**src/rtl/instruction_loader_if.sv**
```systemverilog
// Handshake and byte-write bus between a word source, the instruction loader
// and the instruction memory.
interface instruction_loader_if #(
  parameter int unsigned N = 32
);
  logic          start;
  logic [13:0]   base_addr;
  logic          word_valid;
  logic [N-1:0]  word_data;
  logic          word_last;
  logic          word_ready;
  logic          mem_we;
  logic [13:0]   mem_addr;
  logic [7:0]    mem_wdata;
  logic          busy;
  logic          done;
  logic          overflow;
  logic [11:0]   word_count;

  modport master (
    output start, base_addr, word_valid, word_data, word_last,
    input  word_ready, mem_we, mem_addr, mem_wdata, busy, done, overflow, word_count
  );

  modport slave (
    input  start, base_addr, word_valid, word_data, word_last,
    output word_ready, mem_we, mem_addr, mem_wdata, busy, done, overflow, word_count
  );
endinterface

```
**src/rtl/instruction_loader.sv**
```systemverilog
// Accepts N-bit instruction words and writes each one to instruction memory
// as four little-endian byte writes, with bounds checking against MEM_BYTES.
module instruction_loader #(
  parameter int unsigned N         = 32,
  parameter int unsigned MEM_BYTES = 1024
) (
  input logic               clk,
  input logic               rst_n,
  instruction_loader_if.slave bus
);

  typedef enum logic [1:0] {
    IDLE   = 2'd0,
    ACCEPT = 2'd1,
    WRITE  = 2'd2,
    DONE   = 2'd3
  } state_t;

  state_t        r_state;
  logic [13:0]   r_ptr;
  logic [1:0]    r_idx;
  logic [N-1:0]  r_word;
  logic          r_last;
  logic [11:0]   r_count;
  logic          r_ovf;
  logic [13:0]   r_mem_addr;
  logic [7:0]    r_mem_wdata;

  state_t        w_state_nxt;
  logic [13:0]   w_ptr_nxt;
  logic [1:0]    w_idx_nxt;
  logic [N-1:0]  w_word_nxt;
  logic          w_last_nxt;
  logic [11:0]   w_count_nxt;
  logic          w_ovf_nxt;
  logic [13:0]   w_addr_nxt;
  logic [7:0]    w_wdata_nxt;
  logic [N-1:0]  w_shifted;
  logic [31:0]   w_ptr_end;

  assign w_ptr_end = {18'b0, r_ptr} + 32'd4;

  always_ff @(posedge clk or negedge rst_n) begin
    if (!rst_n) begin
      r_state     <= IDLE;
      r_ptr       <= '0;
      r_idx       <= '0;
      r_word      <= '0;
      r_last      <= 1'b0;
      r_count     <= '0;
      r_ovf       <= 1'b0;
      r_mem_addr  <= '0;
      r_mem_wdata <= '0;
    end else begin
      r_state     <= w_state_nxt;
      r_ptr       <= w_ptr_nxt;
      r_idx       <= w_idx_nxt;
      r_word      <= w_word_nxt;
      r_last      <= w_last_nxt;
      r_count     <= w_count_nxt;
      r_ovf       <= w_ovf_nxt;
      r_mem_addr  <= w_addr_nxt;
      r_mem_wdata <= w_wdata_nxt;
    end
  end

  // The byte address/data registers are loaded with the values for the next
  // WRITE cycle, so they are valid exactly while the FSM sits in WRITE and
  // simply hold afterwards.
  always_comb begin
    w_state_nxt = r_state;
    w_ptr_nxt   = r_ptr;
    w_idx_nxt   = r_idx;
    w_word_nxt  = r_word;
    w_last_nxt  = r_last;
    w_count_nxt = r_count;
    w_ovf_nxt   = r_ovf;
    w_addr_nxt  = r_mem_addr;
    w_wdata_nxt = r_mem_wdata;
    w_shifted   = '0;

    case (r_state)
      IDLE: begin
        if (bus.start) begin
          w_ptr_nxt   = bus.base_addr & 14'h3FFC;
          w_count_nxt = '0;
          w_ovf_nxt   = 1'b0;
          w_state_nxt = ACCEPT;
        end
      end

      ACCEPT: begin
        if (bus.word_valid) begin
          if (w_ptr_end > MEM_BYTES) begin
            w_ovf_nxt   = 1'b1;
            w_state_nxt = DONE;
          end else begin
            w_word_nxt  = bus.word_data;
            w_last_nxt  = bus.word_last;
            w_idx_nxt   = '0;
            w_addr_nxt  = r_ptr;
            w_wdata_nxt = bus.word_data[7:0];
            w_state_nxt = WRITE;
          end
        end
      end

      WRITE: begin
        if (r_idx == 2'd3) begin
          w_ptr_nxt   = r_ptr + 14'd4;
          w_count_nxt = r_count + 12'd1;
          w_state_nxt = r_last ? DONE : ACCEPT;
        end else begin
          w_idx_nxt   = r_idx + 2'd1;
          w_addr_nxt  = r_ptr + {12'b0, w_idx_nxt};
          w_shifted   = r_word >> {w_idx_nxt, 3'b000};
          w_wdata_nxt = w_shifted[7:0];
        end
      end

      DONE: begin
        w_state_nxt = IDLE;
      end

      default: begin
        w_state_nxt = IDLE;
      end
    endcase
  end

  assign bus.word_ready = (r_state == ACCEPT);
  assign bus.mem_we     = (r_state == WRITE);
  assign bus.mem_addr   = r_mem_addr;
  assign bus.mem_wdata  = r_mem_wdata;
  assign bus.busy       = (r_state != IDLE);
  assign bus.done       = (r_state == DONE);
  assign bus.overflow   = r_ovf;
  assign bus.word_count = r_count;

endmodule

```
**src/flat_wrapper.sv**
```systemverilog
// flat-port wrapper written by rule: the top's interface ports become plain ports
module instruction_loader_flat 
#(
  parameter int unsigned N         = 32,
  parameter int unsigned MEM_BYTES = 1024
)
  (clk, rst_n, bus_start, bus_base_addr, bus_word_valid, bus_word_data, bus_word_last, bus_word_ready, bus_mem_we, bus_mem_addr, bus_mem_wdata, bus_busy, bus_done, bus_overflow, bus_word_count);
  instruction_loader_if #(.N(N)) bus_i ();
  input logic clk;
  input logic rst_n;
  input wire logic [$bits(bus_i.start)-1:0] bus_start;
  input wire logic [$bits(bus_i.base_addr)-1:0] bus_base_addr;
  input wire logic [$bits(bus_i.word_valid)-1:0] bus_word_valid;
  input wire logic [$bits(bus_i.word_data)-1:0] bus_word_data;
  input wire logic [$bits(bus_i.word_last)-1:0] bus_word_last;
  output wire logic [$bits(bus_i.word_ready)-1:0] bus_word_ready;
  output wire logic [$bits(bus_i.mem_we)-1:0] bus_mem_we;
  output wire logic [$bits(bus_i.mem_addr)-1:0] bus_mem_addr;
  output wire logic [$bits(bus_i.mem_wdata)-1:0] bus_mem_wdata;
  output wire logic [$bits(bus_i.busy)-1:0] bus_busy;
  output wire logic [$bits(bus_i.done)-1:0] bus_done;
  output wire logic [$bits(bus_i.overflow)-1:0] bus_overflow;
  output wire logic [$bits(bus_i.word_count)-1:0] bus_word_count;
  assign bus_i.start = bus_start;
  assign bus_i.base_addr = bus_base_addr;
  assign bus_i.word_valid = bus_word_valid;
  assign bus_i.word_data = bus_word_data;
  assign bus_i.word_last = bus_word_last;
  assign bus_word_ready = bus_i.word_ready;
  assign bus_mem_we = bus_i.mem_we;
  assign bus_mem_addr = bus_i.mem_addr;
  assign bus_mem_wdata = bus_i.mem_wdata;
  assign bus_busy = bus_i.busy;
  assign bus_done = bus_i.done;
  assign bus_overflow = bus_i.overflow;
  assign bus_word_count = bus_i.word_count;
  instruction_loader #(.N(N), .MEM_BYTES(MEM_BYTES)) u_core (.clk(clk), .rst_n(rst_n), .bus(bus_i));
endmodule
```
**config.mk**
```make
export PLATFORM = ihp-sg13g2
export DESIGN_NAME = instruction_loader_flat
export DESIGN_NICKNAME = d
export VERILOG_FILES = /design/src/rtl/instruction_loader_if.sv /design/src/rtl/instruction_loader.sv /design/src/flat_wrapper.sv
export SDC_FILE = /design/constraint.sdc
export NUM_CORES = 1
export LEC_CHECK = 0
export BUFFER_PORTS_ARGS = -buffer_cell sg13g2_buf_2
export CORE_MARGIN = 20
export CORE_UTILIZATION = 55
export CTS_CLUSTER_DIAMETER = 40
export CTS_CLUSTER_SIZE = 8
export DETAILED_ROUTE_END_ITERATION = 10
export PLACE_DENSITY_LB_ADDON = 0.12
export SETUP_SLACK_MARGIN = 0.4
export SLEW_MARGIN = 20
export SYNTH_ARGS = -nofsm -noshare
export SYNTH_HDL_FRONTEND = slang
export SYNTH_SLANG_ARGS = --single-unit
```
**constraint.sdc**
```tcl
create_clock -name clk -period 1.46 [get_ports clk]
set_input_delay 0.219 -clock clk [delete_from_list [all_inputs] [get_ports clk]]
set_output_delay 0.219 -clock clk [all_outputs]
set_load 0.01 [all_outputs]
```
==> flow_metrics.env, run 1 <==
export IMPL_dp_cells=472
export IMPL_hp_start="bus_word_data[27]"
export IMPL_n_fill_cell=536
export IMPL_layoutNonFillerInstCount=527
export IMPL_wl_per_cell_um=27.9
export IMPL_final_nets=567
export IMPL_endpoint_kind="flop"
export IMPL_wl_mm=14.7
export IMPL_r2r_start="u_core.r_ptr[10]"
export IMPL_drv_fanout=1
export IMPL_critical_path_startpoint="u_core.r_ptr[10]"
export IMPL_overflow=0
export IMPL_die_y_um=155
export IMPL_clock_skew_ps=3.22
export IMPL_hold_buffers=0
export IMPL_final_common_cell="buf_2"
export IMPL_cts_buffers=17
export IMPL_worstSetupPathType="reg -> reg"
export IMPL_hold_viol=0
export IMPL_cp_max_fo=6
export IMPL_grt_pass1_vias=3385
export IMPL_synth_cell_types=34
export IMPL_drc=0
export IMPL_crit_end="u_core.r_word[8]"
export IMPL_netlist_area_sq_mm=0.00733
export IMPL_power_leakage_nw=281
export IMPL_synthCells=358
export IMPL_via_per_inst=6.11
export IMPL_layout_drive_gt1_share=0.317
export IMPL_yosys_warnings=1
export IMPL_antenna_found_initial=0
export IMPL_htree_levels=4
export IMPL_min_period_ps=1120
export IMPL_drt_iter0_drc=143
export IMPL_worst_slack_ps=344
export IMPL_clk_latency_ps=330
export IMPL_core_area_sq_mm=0.0126
export IMPL_clock_sinks=83
export IMPL_cp_arrival_ps=1330
export IMPL_final_area_sq_mm=0.00935
export IMPL_r2r_setup_slack_ps=340
export IMPL_setup_violations=0
export IMPL_rsz0062_at_grt="yes"
export IMPL_violations="fanout limit"
export IMPL_grt_start_max_net_pins=17
export IMPL_cp_required_ps=1670
export IMPL_crit_path_start_kind="flop"
export IMPL_dieArea_sq_mm=0.0242
export IMPL_ys_seq_area_frac=0.555
export IMPL_relSlewSlack=0.898
export IMPL_start_util=0.581
export IMPL_reg2reg_depth=6
export IMPL_path_clk_slew_ps=40
export IMPL_io_buffers=87
export IMPL_status="finished with violations"
export IMPL_yosys_most_used_dff="dfrbpq_1"
export IMPL_tns_ps=0
export IMPL_tightestPinTransition_ps=256
export IMPL_regArea_sq_mm=0.00408
export IMPL_firstDrtPassIters=4
export IMPL_powerDensity_mw_per_mm2=948
export IMPL_cap_violations=0
export IMPL_tap_cells=0
export IMPL_gp_congestion=0.498
export IMPL_grtUsageTotal=0.0833
export IMPL_fmax_mhz=896
export IMPL_post_place_ws_ps=109
export IMPL_final_cell_mix="buf_2 (101), dfrbpq_1 (73), mux2_1 (46), buf_1 (41)"
export IMPL_syn_nets=409
export IMPL_via_count=3222
export IMPL_multi_input_comb_area_sq_mm=0.00292
export IMPL_cts_buffer_depth=2
export IMPL_min_period_over_period=0.765
export IMPL_maxSlewViolCount=0
export IMPL_io_pins=90
export IMPL_grt_pass1_wl_mm=22.7
export IMPL_die_width_um=155
export IMPL_num_rows=29
export IMPL_clk_root_buffer_cell="buf_4"
export IMPL_cts_tree="built"
export IMPL_hp_class="in -> reg"
export IMPL_ys_ff_latch=83
export IMPL_n_antenna_cell=0
export IMPL_r2r_end="u_core.r_word[8]"
export IMPL_syn_area_per_cell_sq_um=20.5
export IMPL_power_mw=8.86
export IMPL_place_hpwl_mm=11.1
export IMPL_vdd_drop_max_mv=13.2
export IMPL_place_area_sq_mm=0.00826
export IMPL_syn_to_final_growth_pct=27.5
export IMPL_ant_nets=0
kinds of logic (layout without fill, tap and decap cells):
kind of cell / Yosys count / count (layout) / share of synthesized area
multiplexers: 57 / 57 / 0.164
AO/OA/AOI/OAI: 71 / 71 / 0.0966
AND/OR/NAND/NOR: 98 / 98 / 0.124
XOR/XNOR: 4 / 4 / 0.00792
buffers and inverters: 45 / 214 / 0.0534
flip-flops: 83 / 83 / 0.555
power by group:
| group | total, mW | internal (mW) | switching [mW] |
|---|---|---|---|
| clock network | 1.47 | 0.852 | 0.613 |
| logic | 2.50 | 1.42 | 1.08 |
| registers | 4.89 | 4.45 | 0.442 |
cells in the mapped netlist, types with 2 or more instances:
cell type | number | share of area
nor3_1 | 6 | 0.0074
buf_4 | 2 | 0.0040
mux4_1 | 8 | 0.042
a21oi_1 | 13 | 0.016
nand3b_1 | 2 | 0.0035
nand3_1 | 8 | 0.0099
a22oi_1 | 26 | 0.038
nand2_1 | 23 | 0.023
buf_2 | 2 | 0.0025
or4_1 | 2 | 0.0040
mux2_2 | 3 | 0.0082
buf_1 | 16 | 0.016
o21ai_1 | 27 | 0.033
or3_1 | 2 | 0.0035
or2_1 | 3 | 0.0037
nor2_1 | 18 | 0.018
mux2_1 | 46 | 0.11
nand4_1 | 8 | 0.012
nand2b_1 | 3 | 0.0037
dfrbpq_1 | 83 | 0.55
and2_1 | 6 | 0.0074
buf_8 | 5 | 0.016
inv_1 | 19 | 0.014
a21o_1 | 5 | 0.0087
and4_1 | 4 | 0.0079
and3_1 | 4 | 0.0069
nor4_1 | 2 | 0.0030
xor2_1 | 3 | 0.0059
nor2b_1 | 4 | 0.0049
registers in the layout (all words and copies together), names as in the netlist:
signal	flops
u_core.r_word	32
u_core.bus.mem_addr	13
u_core.bus.word_count	12
u_core.r_ptr	12
u_core.bus.mem_wdata	8
u_core.r_idx	2
u_core.r_state	2
u_core.bus.overflow	1
u_core.r_last	1
layer usage:
layer / track usage / wire, um
Metal3: 0.129 / 6300
Metal2: 0.215 / 8010
Metal4: 0 / 412
Metal5: 0 / 0
metrics by stage:
stage | utilization | hold WS, ps
global placement | 0.654 | 288
global route | 0.741 | 51.5
finish | 0.741 | 71.9
detailed placement | 0.654 | 291
CTS | 0.719 | 59.2
floorplan | - | 280
worst min-delay path by stage:
stage | end | slack, ps | depth (start not counted)
5_1_grt | u_core.r_word[27] | 50 | 2
2_1_floorplan | u_core.r_ptr[5] | 280 | 2
6_report | u_core.r_word[27] | 70 | 2
3_5_place_dp | u_core.bus.mem_wdata[2] | 290 | 2
3_3_place_gp | u_core.bus.mem_wdata[4] | 290 | 2
4_1_cts | u_core.r_word[27] | 60 | 2
worst max-delay path, stage by stage, from the launching register on:
cell and delay (ps):
dfrbpq_2 190, or4_1 260, nor3_2 130, buf_8 130
buf_8 80, buf_8 60, mux2_1 140
layout make-up:
cell class / count / area share
inverter: 20 / 0.0128
timing repair buffer: 164 / 0.188
sequential: 83 / 0.437
clock buffer: 17 / 0.0419
multi-input combinational: 230 / 0.313
clock inverter: 13 / 0.00757
what timing repair did:
item | in CTS | in global routing
setup buffers | 11 | 14
gates resized for setup | 43 | 28
pin swaps | 4 | 7
setup endpoints to repair | 79 | 78
Note: power is estimated with default switching activity, not from simulation.
==> inputs of run 2 (changes only) <==
- CORE_UTILIZATION: 55 -> 50
- clock period: 1.46 -> 1 ns (I/O delays scaled with it)
==> run 2 against run 1 <==
Net effect:
- the flow finishes with violations (fanout limit, setup timing)
- combinational power rose by 120%
- final area grew 22%
- worst setup slack worse by 430 ps
- first-iteration DRC count is 99% higher
- sequential share of layout area down 7.7 points
- critical path depth up 1
- hold slack got worse by 56 ps
- count of clock-buffer cells in the layout up 2
- clock skew grew 1.5 ps
- critical path type unchanged
- largest cell class unchanged
==> flow_metrics.env, run 2 (synthesis gave the netlist of run 1 again) <==
export IMPL_overflow=0
export IMPL_min_period_over_period=1.09
export IMPL_grt_pass1_vias=3850
export IMPL_largest_reg_flops=32
export IMPL_worstSetupPathType="reg -> reg"
export IMPL_clock_sinks=83
export IMPL_wl_per_cell_um=28.2
export IMPL_status="finished with violations"
export IMPL_fmax_mhz=919
export IMPL_regMostFlops="u_core.r_word"
export IMPL_drc=0
export IMPL_cp_required_ps=1190
export IMPL_clkPwrFrac=0.147
export IMPL_layoutNonFillerInstCount=636
export IMPL_powerDensity_mw_per_mm2=1300
export IMPL_endpoint_kind="flop"
export IMPL_io_buffers=87
export IMPL_n_antenna_cell=0
export IMPL_intPower_mw=11.1
export IMPL_antenna_found_initial=0
export IMPL_clock_skew_ps=4.75
export IMPL_io_pins=90
export IMPL_core_area_sq_mm=0.0141
export IMPL_wl_mm=17.9
export IMPL_worst_slack_ps=-87.9
export IMPL_firstDrtPassIters=5
export IMPL_clk_latency_ps=340
export IMPL_gp_congestion=0.512
export IMPL_cts_buffer_depth=2
export IMPL_crit_path_start_kind="flop"
export IMPL_start_util=0.519
export IMPL_min_period_ps=1090
export IMPL_grtUsageTotal=0.0879
export IMPL_swShare=0.248
export IMPL_tightestPinTransition_ps=221
export IMPL_final_nets=674
export IMPL_power_leakage_nw=300
export IMPL_die_width_um=161
export IMPL_final_area_sq_mm=0.0114
export IMPL_clk_root_buffer_cell="buf_4"
export IMPL_power_frac_seq=0.480
export IMPL_setup_violations=73
export IMPL_violations="fanout limit, setup timing"
export IMPL_num_rows=31
export IMPL_drv_fanout=1
export IMPL_hold_viol=0
export IMPL_grt_pass1_wl_mm=26.0
export IMPL_via_count=3835
export IMPL_ant_nets=0
export IMPL_hp_class="in -> reg"
export IMPL_layout_drive_gt1_share=0.382
export IMPL_power_frac_comb=0.374
export IMPL_cts_tree="built"
export IMPL_n_fill_cell=485
export IMPL_rsz0062_at_grt="yes"
export IMPL_dieArea_sq_mm=0.0260
export IMPL_cp_max_fo=7
export IMPL_whs_ps=15.5
export IMPL_die_y_um=161
export IMPL_place_area_sq_mm=0.00878
export IMPL_syn_to_final_growth_pct=55.8
export IMPL_cts_buffers=17
export IMPL_maxSlewViolCount=0
export IMPL_dp_cells=506
export IMPL_p_sw_mw=3.68
export IMPL_post_route_util=0.809
export IMPL_via_per_inst=6.03
export IMPL_path_clk_slew_ps=40
export IMPL_cap_violations=0
export IMPL_cp_arrival_ps=1280
export IMPL_vdd_drop_max_mv=35.6
export IMPL_place_hpwl_mm=11.3
export IMPL_drt_iter0_drc=284
export IMPL_power_mw=14.8
export IMPL_tap_cells=0
export IMPL_relSlewSlack=0.912
export IMPL_htree_levels=4
export IMPL_final_common_cell="buf_1"
export IMPL_final_cell_mix="buf_1 (90), buf_2 (84), buf_8 (77), dfrbpq_1 (56), mux2_1 (46)"
export IMPL_grt_start_max_net_pins=17
## run 2: through the flow
stage	TNS, ps	setup slack (ps)
floorplan	-5150	-130
global placement	-1420	-57.3
detailed placement	-2310	-87.1
CTS	-2090	-71.2
global route	-6500	-144
finish	-3050	-87.9
## run 2: area by class of cell
type                       count  area (sq um)  share of cell area
multi-input combinational    230          3030               0.265
clock inverter                13          70.8             0.00619
clock buffer                  19           406              0.0356
sequential                    83          4120               0.360
timing repair buffer         271          3690               0.322
inverter                      20           120              0.0105
## run 2: path summary, 6_finish.rpt
path / start / depth (start not counted) / end / slack [ps]
max in group asynchronous: rst_n / 3 / u_core.r_word[13] / 590
min: bus_word_data[23] / 2 / u_core.r_word[23] / 20
min in group asynchronous: rst_n / 1 / u_core.bus.mem_addr[10] / 100
max reg2reg: u_core.r_state[1] / 7 / u_core.r_ptr[9] / -90
min reg2reg: u_core.r_word[28] / 1 / u_core.r_word[28] / 320
max: u_core.r_state[1] / 7 / u_core.r_ptr[9] / -90
## run 2: critical path: stages, from the launching register on
cell,delay (ps)
dfrbpq_2,210
buf_2,100
nand2b_2,120
a21oi_2,110
buf_8,120
buf_8,80
o21ai_1,60
a22oi_1,130
## run 2: metal layers
metal	up-vias	track usage	routed length (um)
Metal1	1913	-	-
Metal3	160	0.130	7140
Metal4	0	0.000877	782
Metal2	1762	0.234	10000
Metal5	-	0	0
## run 2: power groups by stage
stage          logic [mW]  registers (mW)  clock network [mW]
2_1_floorplan        2.31            7.07                   0
3_3_place_gp         3.56            7.06                   0
3_5_place_dp         3.63            7.07                   0
4_1_cts              4.76            7.07                2.19
5_1_grt              5.91            7.22                2.35
6_report             5.54            7.11                2.18
## run 2: what timing repair did
action                                 CTS  global route
setup endpoints to repair              122           122
gates resized for setup                110            46
pin swaps                               32            31
setup buffers                           45            27
endpoints found under the hold margin   14            12
hold buffers                            14            12
